## src/rtl/cpu_fetch_sequencer.sv

```systemverilog
// CPU fetch front end: frame counter, PC, one/two-word fetch and circular call stack.
// Optional stack depth status flags when CPU_FETCH_STACK_STATUS_EN is defined.
`default_nettype none

module cpu_fetch_sequencer #(
   parameter int ADDR_WIDTH  = 12,
   parameter int STACK_DEPTH = 3
) (
   input  logic                  clock,
   input  logic                  reset_n,
   input  logic [3:0]            data_in,
   input  logic                  cond_true,
   input  logic                  isz_nonzero,
   input  logic [7:0]            pair_value,
   output logic [2:0]            cycle,
   output logic                  sync,
   output logic [3:0]            data_out,
   output logic                  data_oe,
   output logic [7:0]            inst,
   output logic [7:0]            inst2,
   output logic                  second_word,
   output logic [ADDR_WIDTH-1:0] pc,
   output logic                  stack_overflow,
   output logic                  stack_underflow
);

   localparam int SP_W = (STACK_DEPTH > 1) ? $clog2(STACK_DEPTH) : 1;

   typedef enum logic {FETCH1 = 1'b0, FETCH2 = 1'b1} state_t;

   state_t                state_q, state_d;
   logic [2:0]            cycle_q;
   logic [ADDR_WIDTH-1:0] pc_q, pc_d;
   logic [7:0]            inst_q, inst2_q;
   logic [ADDR_WIDTH-1:0] stack_q [STACK_DEPTH];
   logic [SP_W-1:0]       sp_q, sp_inc, sp_dec;
   logic                  push, pop;

   logic [3:0]            w_opr;
   logic                  w_two_word;
   logic [ADDR_WIDTH-1:0] w_p1, w_long, w_page, w_jin;
   logic [11:0]           w_pc_lo;

   assign w_opr      = inst_q[7:4];
   assign w_two_word = (w_opr == 4'h1) || (w_opr == 4'h2 && !inst_q[0]) ||
                       (w_opr == 4'h4) || (w_opr == 4'h5) || (w_opr == 4'h7);
   assign w_p1       = pc_q + ADDR_WIDTH'(1);
   assign w_long     = ADDR_WIDTH'({inst_q[3:0], inst2_q});
   assign sp_inc     = (sp_q == SP_W'(STACK_DEPTH - 1)) ? '0 : sp_q + SP_W'(1);
   assign sp_dec     = (sp_q == '0) ? SP_W'(STACK_DEPTH - 1) : sp_q - SP_W'(1);

   // Short jumps keep the page of p1, so a second word at page end lands in the next page.
   always_comb begin
      w_page      = w_p1;
      w_page[7:0] = inst2_q;
      w_jin       = w_p1;
      w_jin[7:0]  = pair_value;
   end

   always_comb begin
      state_d = state_q;
      pc_d    = pc_q;
      push    = 1'b0;
      pop     = 1'b0;
      if (cycle_q == 3'd7) begin
         pc_d = w_p1;
         case (state_q)
            FETCH1: begin
               if (w_two_word) state_d = FETCH2;
               if (w_opr == 4'h3 && inst_q[0]) begin
                  pc_d = w_jin;
               end else if (w_opr == 4'hC) begin
                  pop  = 1'b1;
                  pc_d = stack_q[sp_dec];
               end
            end
            FETCH2: begin
               state_d = FETCH1;
               case (w_opr)
                  4'h4: pc_d = w_long;
                  4'h5: begin
                     push = 1'b1;
                     pc_d = w_long;
                  end
                  4'h1: if (cond_true)   pc_d = w_page;
                  4'h7: if (isz_nonzero) pc_d = w_page;
                  default: pc_d = w_p1;
               endcase
            end
            default: state_d = FETCH1;
         endcase
      end
   end

   always_ff @(posedge clock or negedge reset_n) begin
      if (!reset_n) begin
         cycle_q <= 3'd0;
         state_q <= FETCH1;
         pc_q    <= '0;
         inst_q  <= 8'h00;
         inst2_q <= 8'h00;
      end else begin
         cycle_q <= cycle_q + 3'd1;
         state_q <= state_d;
         pc_q    <= pc_d;
         if (cycle_q == 3'd3) begin
            if (state_q == FETCH1) inst_q[7:4]  <= data_in;
            else                   inst2_q[7:4] <= data_in;
         end
         if (cycle_q == 3'd4) begin
            if (state_q == FETCH1) inst_q[3:0]  <= data_in;
            else                   inst2_q[3:0] <= data_in;
         end
      end
   end

   always_ff @(posedge clock or negedge reset_n) begin
      if (!reset_n) begin
         sp_q <= '0;
         for (int i = 0; i < STACK_DEPTH; i++) stack_q[i] <= '0;
      end else if (push) begin
         stack_q[sp_q] <= w_p1;
         sp_q          <= sp_inc;
      end else if (pop) begin
         sp_q <= sp_dec;
      end
   end

`ifdef CPU_FETCH_STACK_STATUS_EN
   localparam int CNT_W = $clog2(STACK_DEPTH + 1);
   logic [CNT_W-1:0] count_q;
   logic             ovf_q, udf_q;

   always_ff @(posedge clock or negedge reset_n) begin
      if (!reset_n) begin
         count_q <= '0;
         ovf_q   <= 1'b0;
         udf_q   <= 1'b0;
      end else if (push) begin
         if (count_q == CNT_W'(STACK_DEPTH)) ovf_q <= 1'b1;
         else                                count_q <= count_q + CNT_W'(1);
      end else if (pop) begin
         if (count_q == '0) udf_q <= 1'b1;
         else               count_q <= count_q - CNT_W'(1);
      end
   end

   assign stack_overflow  = ovf_q;
   assign stack_underflow = udf_q;
`else
   assign stack_overflow  = 1'b0;
   assign stack_underflow = 1'b0;
`endif

   // Only the low three nibbles ever go out on the bus.
   if (ADDR_WIDTH >= 12) begin : g_pc_wide
      assign w_pc_lo = pc_q[11:0];
   end else begin : g_pc_narrow
      assign w_pc_lo = {4'h0, pc_q[7:0]};
   end

   always_comb begin
      data_out = 4'h0;
      case (cycle_q)
         3'd0:    data_out = w_pc_lo[3:0];
         3'd1:    data_out = w_pc_lo[7:4];
         3'd2:    data_out = w_pc_lo[11:8];
         default: data_out = 4'h0;
      endcase
   end

   assign cycle       = cycle_q;
   assign sync        = (cycle_q != 3'd7);
   assign data_oe     = (cycle_q < 3'd3);
   assign inst        = inst_q;
   assign inst2       = inst2_q;
   assign second_word = (state_q == FETCH2);
   assign pc          = pc_q;

endmodule

`default_nettype wire

```

## config.mk

```make
export PLATFORM = ihp-sg13g2
export DESIGN_NAME = cpu_fetch_sequencer
export DESIGN_NICKNAME = d
export VERILOG_FILES = /design/src/rtl/cpu_fetch_sequencer.sv
export SDC_FILE = /design/constraint.sdc
export NUM_CORES = 1
export LEC_CHECK = 0
export BUFFER_PORTS_ARGS = -buffer_cell sg13g2_buf_2
export CAP_MARGIN = 10
export CORE_MARGIN = 20
export CORE_UTILIZATION = 50
export CTS_CLUSTER_SIZE = 7
export DETAILED_ROUTE_END_ITERATION = 12
export PLACE_DENSITY = 0.7
export SKIP_CTS_REPAIR_TIMING = 1
export SLEW_MARGIN = 20
export SYNTH_ARGS = -nofsm -noshare
export SYNTH_HDL_FRONTEND = slang
export SYNTH_SLANG_ARGS = --single-unit
```

## constraint.sdc

```tcl
create_clock -name clock -period 1.7 [get_ports clock]
set_input_delay 0 -clock clock [delete_from_list [all_inputs] [get_ports clock]]
set_output_delay 0 -clock clock [all_outputs]
set_load 0.01 [all_outputs]
```

* Yosys cells after proc, flatten, opt, wreduce, memory -nomap -nowiden
Cells that the tools add are included.
Cells by class: multiplexer cells 26, reductions and logical operators 16, order comparisons 4, equal/unequal tests 14, shifts and indexed selects 0, div/mod/pow operators 0, multipliers 0, bitwise gates (word level) 3, add/sub/neg operators 4
Operators by type and width (count):
- 2-to-1 mux 12 bit | 5
- bitwise mux 36 bit | 1
- case mux 12 bit (3 select lines) | 1
- binary-select mux 12 bit (select 2 bit) | 1
- demux 12 bit (select 2 bit) | 1
- case mux 12 bit (2 select lines) | 1
- 2-to-1 mux 8 bit | 2
- adder 12 x 1 -> 12 bit, second input constant | 1
- == test 4 x 3 -> 1 bit, second input constant | 3
- case mux 4 bit (3 select lines) | 1
- == test 4 x 2 -> 1 bit, second input constant | 2
- 2-to-1 mux 1 bit | 8
- 2-to-1 mux 2 bit | 4
- AND reduction 2 bit | 4
- == test 3 x 2 -> 1 bit, second input constant | 2
- == test 3 bit, second input constant | 2
- greater-or-equal comparator 3 bit, second input constant | 2
- NOT 2 -> 3 bit | 2
- == test 4 x 1 -> 1 bit, second input constant | 1
- == test 4 bit, second input constant | 1
- logical OR 1 bit | 4
- adder 3 x 1 -> 3 bit, second input constant | 1
- == test 3 x 1 -> 1 bit, second input constant | 1
- logical AND 1 bit | 3
- 13 further kinds | 13
Word-level totals: output and inout port bits 40, bits in writable memories 0, ROM bits 0, word-level logic and storage cells 78, bits in latches 0, memories 0, input port bits 16, register bits after elaboration 70

* Depth between registers and ports, before layout
Gate-level depths: netlist of run 1.
depth in word-level cells 9, depth in mapped cells 9, mapped depth without buffers 6

* Worst setup path before layout of run 1
OpenSTA, ideal clock, no wires.
kind register -> register, start point register state_q (netlist: second_word), end point register stack_q[21] (netlist name), setup time 0.122 ns, data required time 1.578 ns, buffers on the path 4, cell stages (with the launch flop) 10, period minus slack after synthesis 1.271 ns, setup slack 0.429 ns, arrival time 1.149 ns, cells stage by stage dfrbpq_1 -> buf_8 -> nand4_1 -> buf_4 -> or3_1 -> buf_4 -> nor3_2 -> buf_8 -> nor2_1 -> a21oi_2
Between the ends: cells in the longest elaborated chain, start to end 2
Ends and longest elaborated chain:
- start, declared | line 31 | state_t state_q, state_d;
- start signal, assigned | line 104 | state_q <= state_d;
- 2-to-1 mux 1 bit | line 67 | case (state_q)
- 2-to-1 mux 1 bit | line 65 | if (cycle_q == 3'd7) begin
- end signal, assigned by index | line 122 | stack_q[sp_q] <= w_p1;
- end, declared | line 35 | logic [ADDR_WIDTH-1:0] stack_q [STACK_DEPTH];
No other way between the ends. A chain may end at the register's enable or synchronous reset.

* Final worst setup path of run 1
start point register pc_q[2] (netlist: pc[2]), end point register pc_q[6] (netlist: pc[6])
Between the ends: cells in the longest elaborated chain, start to end 4, elaborated cells on any way between the ends 7, classes of those cells 1 x add/sub; 6 x mux
Ends and longest elaborated chain:
- start, declared | line 33 | logic [ADDR_WIDTH-1:0] pc_q, pc_d;
- start signal, assigned | line 105 | pc_q <= pc_d;
- adder 12 x 1 -> 12 bit (*) | line 47 | assign w_p1 = pc_q + ADDR_WIDTH'(1);
- 2-to-1 mux 8 bit, or another cell as far along | line 85 | 4'h1: if (cond_true) pc_d = w_page;
- case mux 12 bit (3 select lines) or 2-to-1 mux 12 bit (tied branches) | line 79, 70
- case mux 12 bit (2 select lines) (*) | line 67
Mark *: on every way between the ends. The rest lies on a longest branch, timed or not.

==> results of run 1 <==
-- logic make-up (layout without fill, tap and decap cells) --
family,Yosys count,after routing,share of synthesized area (%)
AOI/OAI and AO/OA,95,95,12.54
xor gates and xnor gates,17,17,3.274
buffers and inverters,57,158,7.463
DFF,70,70,45.50
muxes,53,53,12.76
other,1,2,0.09630
and+or+nand+nor,151,151,18.37
-- cells in the mapped netlist (4+ instances only) --
cell,instances
buf_2,13
nand2b_1,14
a22oi_1,7
nor3_1,10
nand3_1,12
inv_1,15
a21oi_1,34
buf_1,15
buf_8,6
buf_4,7
nor4_1,4
o21ai_1,39
and4_1,5
nor2_2,8
and2_1,7
mux2_1,53
xor2_1,4
a21o_1,6
nand4_1,8
nor2_1,39
nand2_1,27
a221oi_1,8
dfrbpq_1,70
xnor2_1,13
-- layer usage --
metal	wire length, µm	vias to the layer above	share of wire, %
Metal2	8361	1730	51
Metal5	28	-	0.17
Metal4	697	7	4.2
Metal3	7365	137	45
Metal1	-	1798	-
-- sequential cells by signal, summed over array words and instances (netlist names) --
signal	cells
cycle	3
inst	8
inst2	8
pc	12
second_word	1
sp_q	2
stack_q	36
-- per-stage QoR --
step	worst slack, ns	utilization, %	area (µm²)	total power [mW]	hold WS [ns]
2_1_floorplan	0.4285	-	7544	3.689	0.09557
3_3_place_gp	0.2539	55.36	7940	4.130	0.1910
3_5_place_dp	0.2549	55.36	7940	4.149	0.1916
4_1_cts	0.2313	58.47	8386	5.365	-0.1666
5_1_grt	0.1173	59.84	8582	5.600	0.09853
6_report	0.1855	59.84	8582	5.382	0.09923
-- report_power, final --
part,switching [mW],internal (mW),total (mW)
logic,0.732,0.635,1.37
registers,0.233,2.56,2.80
clock network,0.489,0.727,1.22
-- worst max-delay path by stage --
stage                      from     endpoint  slack (ns)  cells past startpoint
CTS                       pc[2]        pc[6]        0.23                      5
global placement        inst[6]  stack_q[16]        0.25                      7
global route              pc[3]  stack_q[11]        0.12                      4
detailed placement        pc[2]        pc[6]        0.25                      5
finish                    pc[2]        pc[6]        0.19                      5
floorplan           second_word  stack_q[21]        0.43                      9
-- worst max-delay path, cell delays in order, from the launching register on --
cell,delay [ns]
dfrbpq_1,0.27
nand4_1,0.33
nor2_1,0.26
xnor2_1,0.26
or4_1,0.17
nand4_1,0.09
-- final cells by class --
cell class	instances	area (µm²)	share of cell area, %
clock buffers	17	391.9	4.567
clock inverters	10	54.43	0.6342
inverters	16	92.53	1.078
multi-input cells	316	3538	41.23
flip-flops and latches	70	3429	39.96
tie cells	2	14.52	0.1691
repair buffers	115	1061	12.37
==> run metrics, run 1 <==
Rows=31; Final Wtd Congestion=0.5031; pwr dens=627.1 nW/µm²; Worst Setup End Kind=register; top-area cell type share of the netlist area=45.50%; CP Class=register to register; Hold Crit Endpoint=pc[7]; CTS tree=built; clk sinks=70; die width=162.8 µm; DIE HEIGHT=162.8 µm; Worst-Skew Late Latency=~0.34 ns; clock transition at the registers of the reported paths=0.04 ns; Top Usage Layer GRT=Metal2; Die Area=26500 µm²; final setup vio count=0; first-pass GRT wire length=24970 µm; DRT Wirelength=about 16000 µm; Longest Clk Path Bufs=2; 1st-iter DRT viols=between 200 and 250; initial antenna violation count=0; Diodes inserted=0; Rel. slew slack=84.51%; Finished Layout Cells=546; hold path start=pair_value[7]; startpoint types=register; Worst VDD drop=0.01182 V; endpoints failing hold=0; port bufs=53; routed len/inst=30.13 µm; remaining antenna violation count=0; max-fanout violation count=1; commonest non-fill, non-tap cells in the layout=dfrbpq_1 (70), buf_2 (56), mux2_1 (53); Ports=56; hold depth=5; setup_tns=0 ns; initial core utilization=52.55%; CP Max Fanout=8; vias after detailed routing=3672; number of unique standard cell types used by synthesis=36; final clock period utilization by the worst path=between 80% and 90%; FF-to-FF End=pc[6]; Setup Skew=0.009127 ns; Pleak=~410 nW; Metal2 Track Usage GR=20.96%; Metal4 Usage GRT=less than 1%; Remaining DRCs=0; Synth area leaders=dfrbpq_1 (45%), mux2_1 (13%), o21ai_1 (4.7%); reg2reg setup slack=0.19 ns; RR Startpoint=pc[2]; placed cells=507; Yosys reg bits=70; Mean Syn Cell Area=between 15 and 20 µm²; filler instances=763; proportion of synthesized chip area in sequential cells=45.50%; Worst Path Arrival=between 1.5 and 2 ns; vias per cell=6.725; Yosys top cell by area=dfrbpq_1; most common cell after layout, fill and taps aside=dfrbpq_1; GRT Total Usage=8.492%; Post-synth top flop=dfrbpq_1; synth-to-layout area growth=13.87%; Num CTS Buffers=17; Worst-Margin Slew=between 0.3 and 0.4 ns; critical path required time=~1.9 ns; # H-tree levels=4; outcome=finished with violations; Well Taps=0; drt first pass iters=5; Metal3 usage=13.75%; Mapped Area=7537 µm²; Worst Hold Class=primary input to register; YS warnings=1; largest net degree at the start of global routing=17; global route total overflow=0; crit path time final=1.515 ns; # Max-Cap Violations=0; fmax=between 600 and 700 MHz; Mapped Cells=444; RSZ-0062 raised after global routing=false; Layout Nets=about 550; core area=14340 µm²; Reg2Reg Depth=5; vias in the first global route=~3600; Slew Viols, Final=0; layout cell share with drive strength beyond 1=16.30%; CTS root buffer=buf_4; failing checks=max-fanout violations; dpl hpwl=about 13000 µm
(Power assumes the default switching activity.)
==> inputs of run 2 (changes only) <==
--- a/config.mk
+++ b/config.mk
@@ -11,7 +11,8 @@
 export CORE_UTILIZATION = 50
 export CTS_CLUSTER_SIZE = 7
 export DETAILED_ROUTE_END_ITERATION = 12
-export PLACE_DENSITY = 0.7
+export MAX_ROUTING_LAYER = Metal4
+export PLACE_DENSITY = 0.82
 export SKIP_CTS_REPAIR_TIMING = 1
 export SLEW_MARGIN = 20
 export SYNTH_ARGS = -nofsm -noshare
==> run 2 against run 1 <==
Against the previous run: power is 0.31% lower; combinational power about the same; count of clock-buffer cells in the layout unchanged; the flow still finishes with violations (max-fanout violations); utilization shrank 0.21 points; worst setup slack got worse by 0.026 ns; design area fell by 0.36%; final cell count did not move; highest routed layer is now Metal4; via count about the same; sequential cell count stayed put; maximum frequency down 1.7%; critical path type unchanged; global-route usage increased by 3.0 points; non-clock buffer count did not move.
==> run metrics, run 2 (synthesis gave the netlist of run 1 again) <==
outcome=finished with violations; failing checks=max-fanout violations; Rows=31; Worst Hold Class=primary input to register; # H-tree levels=4; initial core utilization=52.55%; DIE HEIGHT=162.8 µm; Slew Viols, Final=0; setup_tns=0 ns; CP cell instances=nand4_1, nor3_1, xnor2_1, a21oi_1; Rel. slew slack=84.57%; DRT Wirelength=16270 µm; Worst-Skew Late Latency=0.34 ns; most flop-heavy register=stack_q; CTS root buffer=buf_4; Layout Nets=approximately 550; synth-to-layout area growth=13.46%; Well Taps=0; RSZ-0062 raised after global routing=false; Longest Clk Path Bufs=2; initial antenna violation count=0; Diodes inserted=0; design area=8551 µm²; Die Area=around 26000 µm²; first-pass GRT wire length=24750 µm; Worst VDD drop=0.009958 V; dpl hpwl=12670 µm; Pleak=413.8 nW; clk sinks=70; slowest stage cell, crit path=nor3_1; Worst Path Arrival=1.75 ns; 1st-iter DRT viols=258; Setup Skew=roughly 0.0044 ns; layout cell share with drive strength beyond 1=16.48%; core area=about 14000 µm²; commonest non-fill, non-tap cells in the layout=dfrbpq_1 (70), buf_2 (58), mux2_1 (53); max-fanout violation count=1; clock transition at the registers of the reported paths=0.03 ns; vias in the first global route=about 3600; fmax=649.2 MHz; routed len/inst=29.80 µm; crit path time final=between 1.5 and 2 ns; Worst Setup End Kind=register; most common cell after layout, fill and taps aside=dfrbpq_1; filler instances=743; GRT Total Usage=11.49%; vias per cell=roughly 6.7; critical path required time=1.91 ns; die width=162.8 µm; final setup vio count=0; vias after detailed routing=~3700; CTS tree=built; remaining antenna violation count=0; drt first pass iters=4; endpoints failing hold=0; CP Max Fanout=8; pwr dens=627.4 nW/µm²; CP Class=register to register; port bufs=53; startpoint types=register; largest net degree at the start of global routing=17; max FFs per register=36; delay-heaviest family, CP=simple AND/OR/NAND/NOR gates; # Max-Cap Violations=0; Ports=between 50 and 60; Buffers & Inverters on Critical Path=0; global route total overflow=0; Worst-Margin Slew=0.3869 ns; final clock period utilization by the worst path=90.62%; Final Wtd Congestion=0.6500; Num CTS Buffers=17; Remaining DRCs=0; DP Area=slightly below 8000 µm²; crit-path max cell delay=0.39 ns
[run 2: cell count changes in the layout (fill, tap and decap cells not counted), sizes merged]
| cell | previous run | this run |
|---|---|---|
| buf | 120 | 122 |
| dlygate4sd3 | 12 | 10 |
[run 2: worst min-delay path, cell delays in order]
cell	delay (ns)
buf_2	0.06
inv_1	0.03
a21oi_1	0.07
o21ai_1	0.06
nand3_1	0.09
[run 2: area by class of cell]
type / count / area (µm²) / area share (%)
Inverter: 16 / 92.53 / 1.082
Multi-Input combinational cell: 316 / 3538 / 41.37
Clock buffer: 17 / 391.9 / 4.583
Clock inverter: 10 / 54.43 / 0.6365
Sequential cell: 70 / 3429 / 40.10
Tie cell: 2 / 14.52 / 0.1697
Timing Repair Buffer: 115 / 1031 / 12.05
[run 2: metal layers]
layer / track usage, % / wire [µm] / up-vias
Metal4: 0 / 590 / 0
Metal5: - / 0 / -
Metal3: 12.81 / 7066 / 128
Metal2: 21.26 / 8616 / 1751
Metal1: - / - / 1792
[run 2: through the flow]
| step | cells | setup slack [ns] | total power, mW | utilization, % | hold slack, ns |
|---|---|---|---|---|---|
| CTS | 536 | 0.2167 | 5.351 | 58.48 | -0.1455 |
| floorplan | 445 | 0.4285 | 3.689 | - | 0.09557 |
| detailed placement | 509 | 0.2421 | 4.145 | 55.37 | 0.2124 |
| global placement | 509 | 0.3032 | 4.095 | 55.37 | 0.1954 |
| finish | 546 | 0.1595 | 5.365 | 59.62 | 0.02031 |
| global route | 546 | 0.1041 | 5.582 | 59.62 | 0.008618 |
[run 2: path summary, 6_finish.rpt]
kind / start / to / slack, ns / cells after the start
worst max-delay path: pc[2] / stack_q[11] / 0.16 / 4
worst min-delay path: pair_value[1] / pc[1] / 0.02 / 5
worst max register to register: pc[2] / stack_q[11] / 0.16 / 4
worst min register to register: stack_q[29] / stack_q[29] / 0.29 / 2
max in group asynchronous: reset_n / inst2[3] / 0.86 / 5
min in group asynchronous: reset_n / stack_q[8] / 0.24 / 2
[run 2: where the power goes]
part           internal [mW]  switching (mW)
Sequential              2.56           0.247
Clock                  0.727           0.475
Combinational          0.630           0.722
==> inputs of run 3 (changes only) <==
==> constraint.sdc (replaced) <==
create_clock -name clock -period 1.65 [get_ports clock]
set_input_delay 0 -clock clock [delete_from_list [all_inputs] [get_ports clock]]
set_output_delay 0 -clock clock [all_outputs]
set_load 0.01 [all_outputs]
==> run 3 against run 2 <==
Against the previous run: the flow still finishes with violations (max-fanout violations); count of clock-buffer cells in the layout is the same; clock skew increased by 0.0066 ns; highest routed layer unchanged; sequential cell count is the same; final cell count down 0.18%; worst hold slack about the same; design area increased by 0.25%.
==> run metrics, run 3 (synthesis gave the netlist of run 1 again) <==
die width=162.8 µm; layout cell share with drive strength beyond 1=between 10% and 20%; initial core utilization=52.55%; Slew Viols, Final=0; remaining antenna violation count=0; core area=14340 µm²; Routed Metal3 length=7155 µm; Reg area=3429 µm²; crit path time final=1.573 ns; pwr dens=approximately 640 nW/µm²; final setup vio count=0; Worst Path Arrival=1.78 ns; most common cell after layout, fill and taps aside=dfrbpq_1; critical path required time=between 1.5 and 2 ns; clock transition at the registers of the reported paths=~0.030 ns; synth-to-layout area growth=13.75%; vias per cell=6.694; failing checks=max-fanout violations; vias in the first global route=approximately 3600; DIE HEIGHT=162.8 µm; Layout Nets=553; DRT Wirelength=15860 µm; CTS tree=built; # H-tree levels=4; Longest Clk Path Bufs=2; Num CTS Buffers=17; area of the multi-input gates=3538 µm²; CTS root buffer=buf_4; filler instances=712; clk sinks=70; port bufs=between 50 and 60; RSZ-0062 raised after global routing=false; Remaining DRCs=0; Rel. slew slack=about 83%; # Max-Cap Violations=0; drt first pass iters=4; global route total overflow=0; outcome=finished with violations; Worst Hold Class=primary input to register; Worst VDD drop=0.006831 V; initial antenna violation count=0; final clock period utilization by the worst path=95.32%; Finished Layout Cells=approximately 550; Ports=56; Rows=31; startpoint types=register; Die Area=roughly 26000 µm²; vias after detailed routing=between 3000 and 4000; CP Class=register to register; max-fanout violation count=1; dpl hpwl=roughly 12000 µm; routed len/inst=29.10 µm; Diodes inserted=0; most flop-heavy register=stack_q; hold path start=pair_value[6]; CP Max Fanout=7; RR Startpoint=pc[3]; Pleak=418.9 nW; fmax=635.8 MHz; Worst Setup End Kind=register; setup_tns=0 ns; 1st-iter DRT viols=197; WL Metal4=807 µm; placed cells=about 510; Final Wtd Congestion=0.6194; Worst-Margin Slew=0.4228 ns; Setup Skew=around 0.011 ns; largest net degree at the start of global routing=17; first-pass GRT wire length=around 24000 µm; DRT Metal2 WL=roughly 7900 µm; GRT Total Usage=between 10% and 20%; crit path from=pc[3]; commonest non-fill, non-tap cells in the layout=dfrbpq_1 (70), buf_2 (56), mux2_1 (53); max FFs per register=36; Well Taps=0; endpoints failing hold=0; Worst-Skew Late Latency=0.34 ns
-- run 3: cell count changes in the layout (fill, tap and decap cells not counted), sizes merged --
cell | previous run | this run
buf | 122 | 121
-- run 3: cell type report --
type	count	share of cell area, %
multi-input cells	316	41.27
flip-flops and latches	70	40.00
repair buffers	114	12.28
clock buffers	17	4.571
inverters	16	1.079
clock inverters	10	0.6349
tie cells	2	0.1693
-- run 3: report_power, final --
group	total (mW)	switching, mW	internal (mW)
clock	1.24	0.491	0.749
sequential	2.86	0.221	2.64
combinational	1.42	0.765	0.657
-- run 3: per-stage QoR --
stage	hold slack [ns]	setup slack, ns	total power, mW	util [%]	area (µm²)
after global routing	0.01354	0.02118	5.751	59.77	8573
final	0.02056	0.07725	5.526	59.77	8573
after global placement	0.1958	0.2000	4.248	55.52	7963
after detailed placement	0.1937	0.1816	4.274	55.52	7963
after CTS	-0.1552	0.1551	5.518	58.63	8410
after floorplan	0.09557	0.3785	3.800	-	7544
-- run 3: critical path, stage by stage (launching register included) --
cell      delay, ns
dfrbpq_1       0.28
nand4_1        0.42
nor3_1         0.35
xnor2_1        0.28
a21oi_1        0.11
-- run 3: routing by layer --
metal / vias up / share of wire, % / GRT usage, %
Metal5: - / 0 / -
Metal4: 0 / 5.1 / 0.2428
Metal3: 149 / 45 / 13.28
Metal2: 1704 / 50 / 19.35
Metal1: 1795 / - / -
-- run 3: final timing paths --
kind | slack [ns] | end | cells after the start
setup / recovery | 0.08 | stack_q[11] | 4
hold / removal | 0.02 | pc[6] | 4
setup reg to reg | 0.08 | stack_q[11] | 4
hold reg to reg | 0.29 | stack_q[27] | 2
max in group asynchronous | 0.84 | inst2[0] | 4
min in group asynchronous | 0.25 | stack_q[32] | 2
